==> src/rtl/dmem_arbiter_pkg.sv <==
// Shared types for the data-memory arbiter: FSM states, last-served encoding, arbitration helper.
// Latency: n/a (types and pure functions only).
// Backpressure: n/a.
package dmem_arbiter_pkg;

    typedef enum logic [1:0] {
        ST_IDLE       = 2'd0,
        ST_LOAD_BUSY  = 2'd1,
        ST_STORE_BUSY = 2'd2
    } dmem_state_t;

    typedef enum logic {
        SERVED_LOAD  = 1'b0,
        SERVED_STORE = 1'b1
    } served_t;

    // Loads always touch the whole word.
    localparam logic [3:0] LOAD_BYTE_ENABLE = 4'hF;

    // A lone requester wins; on a tie the side that was not served last wins.
    function automatic logic load_wins(input logic load_req,
                                       input logic store_req,
                                       input served_t last);
        return load_req && (!store_req || (last == SERVED_STORE));
    endfunction

endpackage

==> src/rtl/dmem_timeout_counter.sv <==
// Wait-cycle counter for one memory transaction; terminal flags that the next enabled count hits the limit.
// Latency: count updates one cycle after enable; terminal is combinational from the count register.
// Backpressure: none; clear has priority over enable.
module dmem_timeout_counter #(
    parameter int TIMEOUT_CYCLES = 15
) (
    input  logic clock,
    input  logic reset,
    input  logic clear,
    input  logic enable,
    output logic terminal
);

    // TIMEOUT_CYCLES is limited to 1..255, so eight bits always suffice.
    localparam logic [7:0] LAST_COUNT = 8'(TIMEOUT_CYCLES - 1);

    logic [7:0] count;

    // Count BUSY cycles that passed without mem_ready.
    always_ff @(posedge clock) begin
        if (reset || clear) begin
            count <= 8'd0;
        end else if (enable) begin
            count <= count + 8'd1;
        end
    end

    // High when one more cycle without mem_ready reaches TIMEOUT_CYCLES.
    assign terminal = (count == LAST_COUNT);

endmodule

==> src/rtl/dmem_arbiter.sv <==
// Arbitrates the load and store units onto a single data-memory port with timeout abort.
// Latency: grant one cycle after the request is sampled; done one cycle after mem_ready (2 cycles minimum).
// Backpressure: requests are held off while a transaction is in flight; mem_ready stalls, timeout aborts.
module dmem_arbiter
    import dmem_arbiter_pkg::*;
#(
    parameter int ADDR_WIDTH     = 32,
    parameter int DATA_WIDTH     = 32,
    parameter int TIMEOUT_CYCLES = 15
) (
    input  logic                  clock,
    input  logic                  reset,

    input  logic                  load_request,
    input  logic [ADDR_WIDTH-1:0] load_address,
    output logic                  load_grant,
    output logic                  load_done,
    output logic [DATA_WIDTH-1:0] load_data,

    input  logic                  store_request,
    input  logic [ADDR_WIDTH-1:0] store_address,
    input  logic [DATA_WIDTH-1:0] store_data,
    input  logic [3:0]            store_byte_enable,
    output logic                  store_grant,
    output logic                  store_done,

    output logic                  mem_valid,
    output logic                  mem_write,
    output logic [ADDR_WIDTH-1:0] mem_address,
    output logic [DATA_WIDTH-1:0] mem_write_data,
    output logic [3:0]            mem_byte_enable,
    input  logic                  mem_ready,
    input  logic [DATA_WIDTH-1:0] mem_read_data,

    output logic                  error
);

    dmem_state_t           state_q, state_d;
    served_t               last_q, last_d;

    logic                  load_grant_d, store_grant_d;
    logic                  load_done_d, store_done_d, error_d;
    logic [DATA_WIDTH-1:0] load_data_d;
    logic                  mem_valid_d, mem_write_d;
    logic [ADDR_WIDTH-1:0] mem_address_d;
    logic [DATA_WIDTH-1:0] mem_write_data_d;
    logic [3:0]            mem_byte_enable_d;

    logic                  busy;
    logic                  busy_is_load;
    logic                  timeout_hit;

    assign busy         = (state_q != ST_IDLE);
    assign busy_is_load = (state_q == ST_LOAD_BUSY);

    // Counter restarts every IDLE cycle so it reads zero on entry to BUSY.
    dmem_timeout_counter #(
        .TIMEOUT_CYCLES (TIMEOUT_CYCLES)
    ) u_timeout (
        .clock    (clock),
        .reset    (reset),
        .clear    (!busy),
        .enable   (busy && !mem_ready),
        .terminal (timeout_hit)
    );

    // Next state and next value of every registered output.
    always_comb begin
        state_d           = state_q;
        last_d            = last_q;
        load_grant_d      = 1'b0;
        store_grant_d     = 1'b0;
        load_done_d       = 1'b0;
        store_done_d      = 1'b0;
        error_d           = 1'b0;
        load_data_d       = load_data;
        mem_valid_d       = mem_valid;
        mem_write_d       = mem_write;
        mem_address_d     = mem_address;
        mem_write_data_d  = mem_write_data;
        mem_byte_enable_d = mem_byte_enable;

        unique case (state_q)
            ST_IDLE: begin
                // mem_ready is ignored here: nothing is outstanding.
                if (load_wins(load_request, store_request, last_q)) begin
                    state_d           = ST_LOAD_BUSY;
                    load_grant_d      = 1'b1;
                    mem_valid_d       = 1'b1;
                    mem_write_d       = 1'b0;
                    mem_address_d     = load_address;
                    mem_write_data_d  = '0;
                    mem_byte_enable_d = LOAD_BYTE_ENABLE;
                end else if (store_request) begin
                    state_d           = ST_STORE_BUSY;
                    store_grant_d     = 1'b1;
                    mem_valid_d       = 1'b1;
                    mem_write_d       = 1'b1;
                    mem_address_d     = store_address;
                    mem_write_data_d  = store_data;
                    mem_byte_enable_d = store_byte_enable;
                end
            end
            ST_LOAD_BUSY, ST_STORE_BUSY: begin
                // mem_ready beats a timeout landing on the same edge.
                if (mem_ready || timeout_hit) begin
                    state_d      = ST_IDLE;
                    mem_valid_d  = 1'b0;
                    error_d      = !mem_ready;
                    load_done_d  = busy_is_load;
                    store_done_d = !busy_is_load;
                    last_d       = busy_is_load ? SERVED_LOAD : SERVED_STORE;
                    if (busy_is_load) begin
                        load_data_d = mem_ready ? mem_read_data : '0;
                    end
                end
            end
            default: begin
                state_d     = ST_IDLE;
                mem_valid_d = 1'b0;
            end
        endcase
    end

    // State, arbitration history and all outputs are registered together.
    always_ff @(posedge clock) begin
        if (reset) begin
            state_q         <= ST_IDLE;
            last_q          <= SERVED_STORE;
            load_grant      <= 1'b0;
            store_grant     <= 1'b0;
            load_done       <= 1'b0;
            store_done      <= 1'b0;
            error           <= 1'b0;
            load_data       <= '0;
            mem_valid       <= 1'b0;
            mem_write       <= 1'b0;
            mem_address     <= '0;
            mem_write_data  <= '0;
            mem_byte_enable <= 4'h0;
        end else begin
            state_q         <= state_d;
            last_q          <= last_d;
            load_grant      <= load_grant_d;
            store_grant     <= store_grant_d;
            load_done       <= load_done_d;
            store_done      <= store_done_d;
            error           <= error_d;
            load_data       <= load_data_d;
            mem_valid       <= mem_valid_d;
            mem_write       <= mem_write_d;
            mem_address     <= mem_address_d;
            mem_write_data  <= mem_write_data_d;
            mem_byte_enable <= mem_byte_enable_d;
        end
    end

endmodule

==> config.mk <==
export PLATFORM = ihp-sg13g2
export DESIGN_NAME = dmem_arbiter
export DESIGN_NICKNAME = d
export VERILOG_FILES = /design/src/rtl/dmem_arbiter_pkg.sv /design/src/rtl/dmem_timeout_counter.sv /design/src/rtl/dmem_arbiter.sv
export SDC_FILE = /design/constraint.sdc
export NUM_CORES = 1
export LEC_CHECK = 0
export BUFFER_PORTS_ARGS = -buffer_cell sg13g2_buf_2
export CAP_MARGIN = 25
export CORE_ASPECT_RATIO = 1.1
export CORE_UTILIZATION = 30
export CTS_CLUSTER_SIZE = 5
export DETAILED_ROUTE_END_ITERATION = 8
export RECOVER_POWER = 100
export SLEW_MARGIN = 20
export SYNTH_ARGS = -nofsm -noshare
export SYNTH_HDL_FRONTEND = slang
export SYNTH_SLANG_ARGS = --single-unit
==> constraint.sdc <==
create_clock -name clock -period 2.17 [get_ports clock]
set_input_delay 0.217 -clock clock [delete_from_list [all_inputs] [get_ports clock]]
set_output_delay 0.217 -clock clock [all_outputs]
set_load 0.005 [all_outputs]
### After elaboration in Yosys (flattened, before gate mapping)

Cells that the tools add are included.

* shift-type cells: 0
* add/sub/neg operators: 1
* muxes and demuxes: 19
* reduce and logical (&&, ||, !) cells: 20
* order comparisons: 0
* equal/unequal tests: 5
* div/mod/pow operators: 0
* multipliers: 0
* bitwise operators: 3

Operators with widths (count)
* 32-bit two-way mux: 5
* 8-bit by 1-bit adder with 8-bit output, second input constant: 1
* 8-bit by 4-bit == test with 1-bit output, second input constant: 1
* 4-bit two-way mux: 2
* 1-bit two-way mux: 7
* 2-bit two-way mux: 3
* 2-bit AND reduction: 3
* 3-bit OR reduction: 2
* 1-bit logical NOT: 4
* 2-bit one-hot mux with 2 select lines: 1
* 2-bit nonzero test: 2
* 2-bit OR reduction: 2
* 1-bit logical OR: 3
* 3-bit != test, second input constant: 1
* 1-bit NOT: 3
* 3-bit AND reduction: 1
* 2-bit by 1-bit == test with 1-bit output, second input constant: 1
* 2-bit == test, second input constant: 1
* 1-bit logical AND: 2
* 2-bit logical NOT: 1
* 2-bit != test, second input constant: 1
* 1-bit one-hot mux with 2 select lines: 1

* bits in latches: 0
* RAM bits: 0
* flip-flop bits (word level): 118
* word-level logic and storage cells: 62
* memory bits (read-only): 0
* memories: 0
* bits of input ports: 137
* output and inout port bits: 107

### Logic depth before layout (Yosys ltp)

Gate-level depths: netlist of the first run.

* depth after elaboration: 5
* gate-level depth with buffers: 8
* mapped depth without buffers: 4

### By module

Synthesis of the first run repeated with hierarchy kept, for this count alone.

* cell total of the unflattened synthesis: 657
* area total of the unflattened synthesis: 11015.2 µm²

By module, submodules not included
* dmem_arbiter: area an instance 10298.5 µm², cells each 617, seq. area each 5388.8 µm², instances 1
* dmem_timeout_counter: area an instance 716.7 µm², cells each 40, seq. area each 391.9 µm², instances 1

### Least setup slack after synthesis of the first run

No wires, ideal clock.

* path kind: flip-flop to flip-flop
* from: reg u_timeout.count[1]
* to: reg load_data[0]
* data required time: 2.048 ns
* arrival time: 0.856 ns
* library setup time: 0.122 ns
* setup slack: 1.192 ns
* clock period less this slack: 0.978 ns
* path buffers: 2
* stages on the path, launching flop included: 7
* cell sequence: dfrbpq_1 > and2_2 > nand4_1 > buf_4 > a21oi_2 > buf_8 > o21ai_1

* longest elaborated chain between the ends: 3

Ends and longest elaborated chain
* from (decl): RTL line dmem_timeout_counter.sv:17 `logic [7:0] count;`
* from (signal assigned): RTL line dmem_timeout_counter.sv:24 `count <= count + 8'd1;`
* 8-bit by 4-bit == test with 1-bit output: RTL line dmem_timeout_counter.sv:29 `assign terminal = (count == LAST_COUNT);`
* 1-bit logical OR: RTL line dmem_arbiter.sv:106 `if (mem_ready || timeout_hit) begin`
* 3-bit AND reduction (no line)
* to (signal assigned): RTL line dmem_arbiter.sv:149 `load_data <= load_data_d;`
* to (decl): RTL line dmem_arbiter.sv:18 `output logic [DATA_WIDTH-1:0] load_data,`

Every way passes these cells.
A chain may end at the register's enable or synchronous reset.

### Worst setup path after layout of the first run

* from: reg u_timeout.count[1]
* to: reg load_data[26]

Same word-level chain as after synthesis.

==> flow_metrics.tcl, run 1 <==
set metrics [dict create \
    outcome "finished with violations" \
    violations "fanout limit" \
    rows 48 \
    synth_ff_type "dfrbpq_1" \
    ys_seq_elements 118 \
    die_height_um 220 \
    n_antenna_cell 0 \
    dr_wl_metal3_um 11200 \
    hp-class "in -> reg" \
    tns_ns 0 \
    synth_area_leaders "dfrbpq_1, a22oi_1, nand2_1" \
    clk_pin_slew_ns 0.02 \
    synth.avg_cell_area_um2 18.6 \
    max-vdd-ir-drop_v 0.00994 \
    required_ns 2.40 \
    hold_depth 3 \
    utilization_pct 45.7 \
    post_drt_via_cell_ratio 4.98 \
    cts.path.max_buffers 3 \
    max_freq_mhz 592 \
    tap_cells 0 \
    start_util_pct 30.6 \
    drt_pre_antenna_iters 4 \
    track_usage_pct 6.87 \
    critPathMaxFanout 8 \
    min_period_ns 1.69 \
    finalSetupViolCount 0 \
    ctsHoldBuffers 9 \
    start_kind "flop" \
    worst_slew_pin_slew_ns 0.400 \
    synth_top_cell_by_area "dfrbpq_1" \
    port_buffers 243 \
    reg2reg_depth 6 \
    gp_congestion 0.575 \
    power.leakage_uw 1.11 \
    power_density_nw_per_um2 485 \
    rsz0062_at_grt "false" \
    clock_latency_ns 0.36 \
    yosys_warnings 1 \
    synth_seq_area_share_pct 62.2 \
    total_power_uw 6730 \
    synthTopCellsByCount "dfrbpq_1, nand2_1, a22oi_1" \
    ios 244 \
    grt_max_degree 17 \
    r2r_slack_ns 0.48 \
    metal2_length_um 11600 \
    fin_crit_sh_pct 77.8 \
    first_global_vias 5096 \
    yosysUniqueCellTypes 32 \
    htreeDepth 5 \
    core_region_area_um2 30400 \
    cts_root_buffer "buf_8" \
    grt_pass1_wl_um 34700 \
    grt-ovfl-total 0 \
    dr_total_vias 4713 \
    syn_to_final_growth_pct 49.5 \
    wl_metal4_um 202 \
    yosysMostFrequentCell "dfrbpq_1" \
    relSlewSlack_pct 84.1 \
    synthCells 501 \
    worstSetupPathType "reg -> reg" \
    cts_setup_buffers 0 \
    antenna_left 0 \
    drc_errors 0 \
    die_w_um 203 \
    dieArea_um2 44600 \
    cts.sinks 118 \
    synth.top_cell.area_share_pct 62.2 \
    drv_fanout 1 \
    fin_nets 1076 \
    final_max_slew_viol_count 0 \
    hpwl_um 18300 \
    finClkSkew_ns 0.00997 \
    worst_setup_path_end_kind "flop" \
    post_cts_resized 0 \
    max-cap-violations 0 \
    fill_cells 1869 \
    antenna_found_initial 0 \
    drtIter0Drc 112 \
    finalHoldViolCount 0 \
    cp.arrival_ns 1.92 \
    cts_inserted_buffers 49 \
    final_layout_size_suffix_gt1_share_pct 19.9 \
    netlist_area_um2 9300 \
    cts_tree "done" \
    routedWlPerCell_um 24.3 \
    wl_um 23000 \
]
-- layer usage --
layer / global-route usage, % / part of all wire (%) / up-vias
Metal4: 0 / 0.88 / 0
Metal2: 15.9 / 50 / 2083
Metal5: 0 / 0 / -
Metal1: - / - / 2595
Metal3: 12.0 / 49 / 35
-- sequential cells by signal (all words and copies together), names as in the netlist, 2 cells and up --
register	flops
mem_write_data	32
mem_byte_enable	4
u_timeout.count	8
mem_address	32
load_data	32
state_q	2
-- power by group --
group,total (µW),switching (µW),internal [µW]
logic,502,277,225
clock network,3050,855,2190
registers,3180,47.7,3140
-- critical path, stage by stage, from the launching register on --
cell	delay [ns]
dfrbpq_1	0.19
and2_2	0.14
nand4_1	0.34
a21oi_1	0.36
buf_1	0.22
buf_1	0.20
o21ai_1	0.11
-- final timing paths --
kind | start | endpoint
worst max-delay path | u_timeout.count[1] | load_data[26]
worst min-delay path | mem_read_data[27] | load_data[27]
worst min register to register | load_data[4] | load_data[4]
worst max register to register | u_timeout.count[1] | load_data[26]
-- final cells by class --
class	count	area [µm²]	area share (%)
clock buffer	49	1500	10.8
clock inverter	10	54.4	0.392
tie	118	856	6.16
sequential	118	5780	41.6
timing repair buffer	311	2640	19.0
multi-input combinational	326	2980	21.4
inverter	15	81.6	0.588
-- kinds of logic after synthesis --
family | Yosys count | share of synthesized area (%)
buffers and inverters | 56 | 5.52
AOI/OAI and AO/OA | 144 | 15.6
DFF | 118 | 62.2
xor gates and xnor gates | 6 | 0.937
and+or+nand+nor | 176 | 15.6
other | 1 | 0.0781
-- cell usage in the layout, fill, tap and decap left out, drive strengths merged --
cell	netlist	final
and3	3	3
nand3	3	3
nand2b	36	36
nor2b	5	5
nor4	3	3
a22oi	65	65
inv	15	25
tiehi	1	118
xnor2	4	4
a221oi	5	5
nand4	5	5
nor3	4	4
buf	41	345
or2	1	1
and4	1	1
dfrbpq	118	118
nand2	67	67
o21ai	35	35
xor2	2	2
dlygate4sd3	0	15
nor2	44	44
and2	3	3
a21oi	39	39
nand3b	1	1
-- metrics by stage --
step                      cells  setup slack, ns  instance area, µm²  hold slack [ns]
after CTS                   941            0.595               14000         0.000351
after global placement      873            0.620               12300            0.291
final                       947            0.481               13900           0.0181
after floorplan             618             1.19               10100            0.277
after global routing        947            0.326               13900          0.00171
after detailed placement    873            0.595               12300            0.291
(Power assumes the default switching activity.)
==> run 2: changes to the inputs <==
Settings changed: ABC_AREA from default to 1.
Clock period 2.17 ns to 1.75 ns, I/O delays scaled along.
==> run 2 against run 1 <==
The run still ends with fanout limit unresolved. Critical path depth grew 2. Utilization grew 2.4 points. Global-route usage grew 0.37 points. Sequential power grew 24%. Sequential cell count is the same. Count of clock-buffer cells in the layout is the same. Cell count grew 3.5%. Register-to-register slack lost 0.18 ns. Area after synthesis is essentially flat. Worst hold slack gained 0.0027 ns. Power grew 26%. Sequential share of layout area shrank 2.1 points. Largest cell class unchanged.
==> flow_metrics.tcl, run 2 <==
set metrics [dict create \
    fin_ws_ns 0.304 \
    synthSimpleGateAreaFrac_pct 16.9 \
    layout_commonest_cell "buf_1" \
    fin_nets 1109 \
    busiest_layer "Metal2" \
    core_region_area_um2 30400 \
    syn_to_final_growth_pct 57.3 \
    rsz0062_at_grt "false" \
    die_w_um 203 \
    synth_area_leaders "dfrbpq_1, nor2_1, a22oi_1" \
    drt_pre_antenna_iters 5 \
    synth_seq_area_share_pct 62.1 \
    finalHoldViolCount 0 \
    netlist_area_um2 9310 \
    antenna_found_initial 0 \
    yosysUniqueCellTypes 26 \
    hpwl_um 18900 \
    cts_root_buffer "buf_8" \
    final_layout_size_suffix_gt1_share_pct 22.2 \
    fin_crit_sh_pct 82.6 \
    synth.area.mux_share_pct 0 \
    start_util_pct 30.6 \
    synth_comb_area_leader "simple AND/OR/NAND/NOR gates" \
    final_area_um2 14600 \
    cts_inserted_buffers 49 \
    ctsHoldBuffers 61 \
    worst_slew_pin_slew_ns 0.292 \
    power.leakage_uw 1.08 \
    grt_pass1_wl_um 36300 \
    worstSetupPathType "reg -> reg" \
    grt_max_degree 17 \
    hold_depth 3 \
    first_global_vias 5207 \
    drtIter0Drc 184 \
    max_freq_mhz 692 \
    post_drt_via_cell_ratio 4.98 \
    max-vdd-ir-drop_v 0.00575 \
    cp.arrival_ns 1.68 \
    grt-ovfl-total 0 \
    violations "fanout limit" \
    reg2reg_to "mem_write_data[13]" \
    clock_latency_ns 0.36 \
    tns_ns 0 \
    synth_xor_area_share_pct 0.156 \
    cts.path.max_buffers 3 \
    metal2_usage_pct 19.4 \
    final_max_slew_viol_count 0 \
    top_regs "load_data: 32 flops, mem_address: 32 flops, mem_write_data: 32 flops" \
    port_buffers 243 \
    drv_fanout 1 \
    metal3_usage_pct 10.6 \
    cts_tree "done" \
    cts_setup_buffers 0 \
    synth-compound-area-share_pct 14.2 \
    tap_cells 0 \
    worst_setup_path_end_kind "flop" \
    antenna_left 0 \
    synth.avg_cell_area_um2 19.4 \
    ios 244 \
    die_height_um 220 \
    r2r_slack_ns 0.30 \
    ys_seq_elements 118 \
    drc_errors 0 \
    synthTopCellsByCount "dfrbpq_1, nor2_1, a22oi_1" \
    dr_total_vias 4884 \
    crit_top_cell "buf_1" \
    yosys_warnings 1 \
    dieArea_um2 44600 \
    final_cell_mix "buf_1, buf_2, dfrbpq_1, tiehi, nor2_1" \
    finalSetupViolCount 0 \
    n_antenna_cell 0 \
    metal4_usage_pct 0 \
    power_density_nw_per_um2 579 \
    htreeDepth 5 \
    gp_congestion 0.564 \
    hp-class "in -> reg" \
    track_usage_pct 7.23 \
    cts.sinks 118 \
    slowest_delay_ns 0.22 \
    rows 48 \
    start_kind "flop" \
    min_period_ns 1.45 \
    min_from "store_request" \
    synth.top_cell.area_share_pct 62.1 \
    reg2reg_depth 8 \
    cp_slowest_cell "dfrbpq_1" \
    reg2reg_from "state_q[1]" \
    synth_top_cell_by_area "dfrbpq_1" \
    wl_um 24200 \
    post_cts_resized 0 \
    hold_ws_ns 0.0209 \
    path_cells "nor2_1 -> o21ai_1 -> buf_1 -> buf_1 -> buf_1 -> buf_1 -> a22oi_1 -> nor2_1" \
    routedWlPerCell_um 24.7 \
    synthCells 479 \
    yosysMostFrequentCell "dfrbpq_1" \
    max-cap-violations 0 \
    utilization_pct 48.2 \
    critPathMaxFanout 8 \
    dpl-instance-area_um2 12300 \
    clk_pin_slew_ns 0.02 \
    synth_ff_type "dfrbpq_1" \
    pre_cts_ws_ns 0.441 \
    finClkSkew_ns 0.00514 \
    required_ns 1.99 \
    outcome "finished with violations" \
    relSlewSlack_pct 88.4 \
    hold_end "store_grant" \
]
## run 2: worst max-delay path by stage
stage                    endpoint          start  slack [ns]
5_1_grt        mem_write_data[11]     state_q[0]        0.20
3_3_place_gp   mem_write_data[13]  store_request        0.44
2_1_floorplan  mem_write_data[15]     state_q[1]        0.88
4_1_cts        mem_write_data[13]     state_q[1]        0.46
6_report       mem_write_data[13]     state_q[1]        0.30
3_5_place_dp   mem_write_data[13]  store_request        0.44
## run 2: layout make-up
type / count / area, µm²
Timing Repair Buffer: 362 / 3440
Multi-Input combinational cell: 301 / 2870
Inverter: 22 / 136
Sequential cell: 118 / 5780
Fill cell: 1818 / 15800
Clock buffer: 49 / 1500
Tie cell: 118 / 856
Clock inverter: 10 / 54.4
## run 2: power breakdown
part / internal (µW) / total, µW / switching (µW)
Combinational: 370 / 754 / 384
Sequential: 3880 / 3940 / 56.5
Clock: 2720 / 3780 / 1050
## run 2: kinds of logic (layout without fill, tap and decap cells)
group           Yosys count  in the layout
buf+inv                  59            443
other cells               1            118
compound gates          114            114
xor+xnor                  1              1
simple gates            186            186
flops                   118            118
## run 2: worst max-delay path: cells and delay by family, from the launching register on
kind                   cells  cell delay [ns]
AOI/OAI and AO/OA          2             0.18
buffers and inverters      4             0.77
DFF                        1             0.22
and+or+nand+nor            2             0.15
## run 2: layer usage
metal / part of all wire [%] / routed length (µm)
Metal5: 0.13 / 31
Metal4: 1.5 / 367
Metal3: 40 / 9720
Metal2: 58 / 14000
## run 2: per-stage QoR
stage / std cells / total power, µW
2_1_floorplan: 596 / 4360
3_3_place_gp: 860 / 4670
3_5_place_dp: 860 / 4680
6_report: 980 / 8470
4_1_cts: 980 / 8580
5_1_grt: 980 / 8760
==> run 3: changes to the inputs <==
Settings changed: ABC_AREA 1 to 0.
Clock period 1.75 ns to 1.32 ns, I/O delays scaled along.
==> run 3 against run 2 <==
The run still ends with fanout limit unresolved. Worst setup slack lost 0.15 ns. Clock power grew 33%. Sequential power grew 33%. Register-to-register slack lost 0.15 ns. Critical path depth shrank 3. Wire length grew 18%. Clock skew shrank 0.00094 ns. Critical path type unchanged. Largest power group unchanged. Highest routed layer is now Metal4.
==> flow_metrics.tcl, run 3 (synthesized netlist as in run 1, its figures left out) <==
set metrics [dict create \
    tap_cells 0 \
    worst_slew_pin_slew_ns 0.278 \
    required_ns 1.55 \
    final_max_slew_viol_count 0 \
    post_drt_via_cell_ratio 5.19 \
    ios 244 \
    drv_fanout 1 \
    clock_latency_ns 0.37 \
    fin_nets 1205 \
    comb_power_share_pct 9.9 \
    cp_slowest_cell "a21oi_2" \
    port_buffers 243 \
    n_antenna_cell 0 \
    track_usage_pct 8.48 \
    min_period_ns 1.16 \
    gp_congestion 0.580 \
    cts_root_buffer "buf_8" \
    rsz0062_at_grt "false" \
    slowest_delay_ns 0.20 \
    finalSetupViolCount 0 \
    max_freq_mhz 859 \
    drt_pre_antenna_iters 4 \
    fill_cells 1684 \
    critPathMaxFanout 7 \
    cts.path.max_buffers 3 \
    swShare_pct 18.0 \
    outcome "finished with violations" \
    tns_ns 0 \
    routedWlPerCell_um 26.4 \
    finClkSkew_ns 0.00420 \
    clk_pin_slew_ns 0.02 \
    worstSetupPathType "reg -> reg" \
    clkPwrFrac_pct 44.2 \
    power.leakage_uw 1.03 \
    p_switching_uw 2050 \
    antenna_left 0 \
    rows 48 \
    drc_errors 0 \
    die_w_um 203 \
    dr_total_vias 5582 \
    cp.arrival_ns 1.40 \
    start_util_pct 30.6 \
    final_layout_size_suffix_gt1_share_pct 18.3 \
    hpwl_um 18900 \
    violations "fanout limit" \
    first_global_vias 5791 \
    pre_cts_ws_ns 0.187 \
    grt_pass1_wl_um 42500 \
    cts_inserted_buffers 49 \
    cts_tree "done" \
    power_frac_seq_pct 46.0 \
    start_kind "flop" \
    cts.sinks 118 \
    relSlewSlack_pct 88.9 \
    hp-class "in -> reg" \
    power_density_nw_per_um2 713 \
    max-cap-violations 0 \
    worst_setup_path_end_kind "flop" \
    finalHoldViolCount 0 \
    grt_max_degree 17 \
    core_region_area_um2 30400 \
    max-vdd-ir-drop_v 0.0107 \
    fin_crit_sh_pct 88.2 \
    grt-ovfl-total 0 \
    wl_um 28500 \
    final_cell_mix "buf_1, buf_2, dlygate4sd3_1" \
    top_regs "load_data: 32 flops, mem_address: 32 flops, mem_write_data: 32 flops" \
    layout_commonest_cell "buf_1" \
    p_int_uw 9340 \
    syn_to_final_growth_pct 71.8 \
    htreeDepth 5 \
    drtIter0Drc 231 \
    post_cts_resized 0 \
    fin_ws_ns 0.155 \
    die_height_um 220 \
    antenna_found_initial 0 \
    path_cells "and2_1 -> nand4_1 -> a21oi_2 -> buf_1 -> o21ai_1" \
    dieArea_um2 44600 \
]
==> run 3: power groups by stage <==
stage          Clock [µW]  Sequential (µW)  Combinational [µW]
2_1_floorplan           0             5260                 438
3_3_place_gp            0             5260                 881
3_5_place_dp            0             5270                 891
4_1_cts              5080             5230                1140
5_1_grt              5280             5250                1230
6_report             5040             5240                1120
==> run 3: worst max-delay path: cells and delay by family, from the launching register on <==
kind / cells / cell delay, ns
AND/OR/NAND/NOR: 2 / 0.33
flip-flops: 1 / 0.19
AO/OA/AOI/OAI: 2 / 0.30
buffers and inverters: 1 / 0.20
==> run 3: final timing paths <==
path	startpoint	to	slack [ns]	cells past startpoint
worst max-delay path	u_timeout.count[1]	load_data[13]	0.16	5
worst min-delay path	reset	load_done	0.02	3
worst max register to register	u_timeout.count[1]	load_data[13]	0.16	5
worst min register to register	load_data[25]	load_data[25]	0.29	2
==> run 3: final cells by class <==
type	count	area [µm²]	share of cell area (%)
Clock buffer	49	1500	9.42
Sequential cell	118	5780	36.2
Inverter	15	81.6	0.511
Timing Repair Buffer	440	4700	29.4
Multi-Input combinational cell	326	2990	18.7
Clock inverter	10	54.4	0.341
Tie cell	118	856	5.36
==> run 3: timing repair <==
action / 4_1_cts / 5_1_grt
hold buffers: 133 / 0
setup buffers: 0 / 0
hold endpoints to repair: 103 / 0
==> run 3: stage by stage <==
stage | std cells | instance area (µm²) | total power, µW | util, % | hold slack, ns
after CTS | 1076 | 16200 | 11500 | 53.2 | 0.00577
final | 1076 | 16000 | 11400 | 52.6 | 0.0181
after global placement | 883 | 12400 | 6140 | 40.9 | 0.289
after detailed placement | 884 | 12400 | 6160 | 40.9 | 0.292
after floorplan | 618 | 10100 | 5700 | - | 0.192
after global routing | 1076 | 16000 | 11800 | 52.6 | 0.0178
==> run 3: routing by layer <==
metal	track usage [%]	up-vias	routed length [µm]
Metal1	-	2860	-
Metal3	12.6	187	12100
Metal2	21.9	2535	14900
Metal5	0	-	0
Metal4	0.636	0	1470
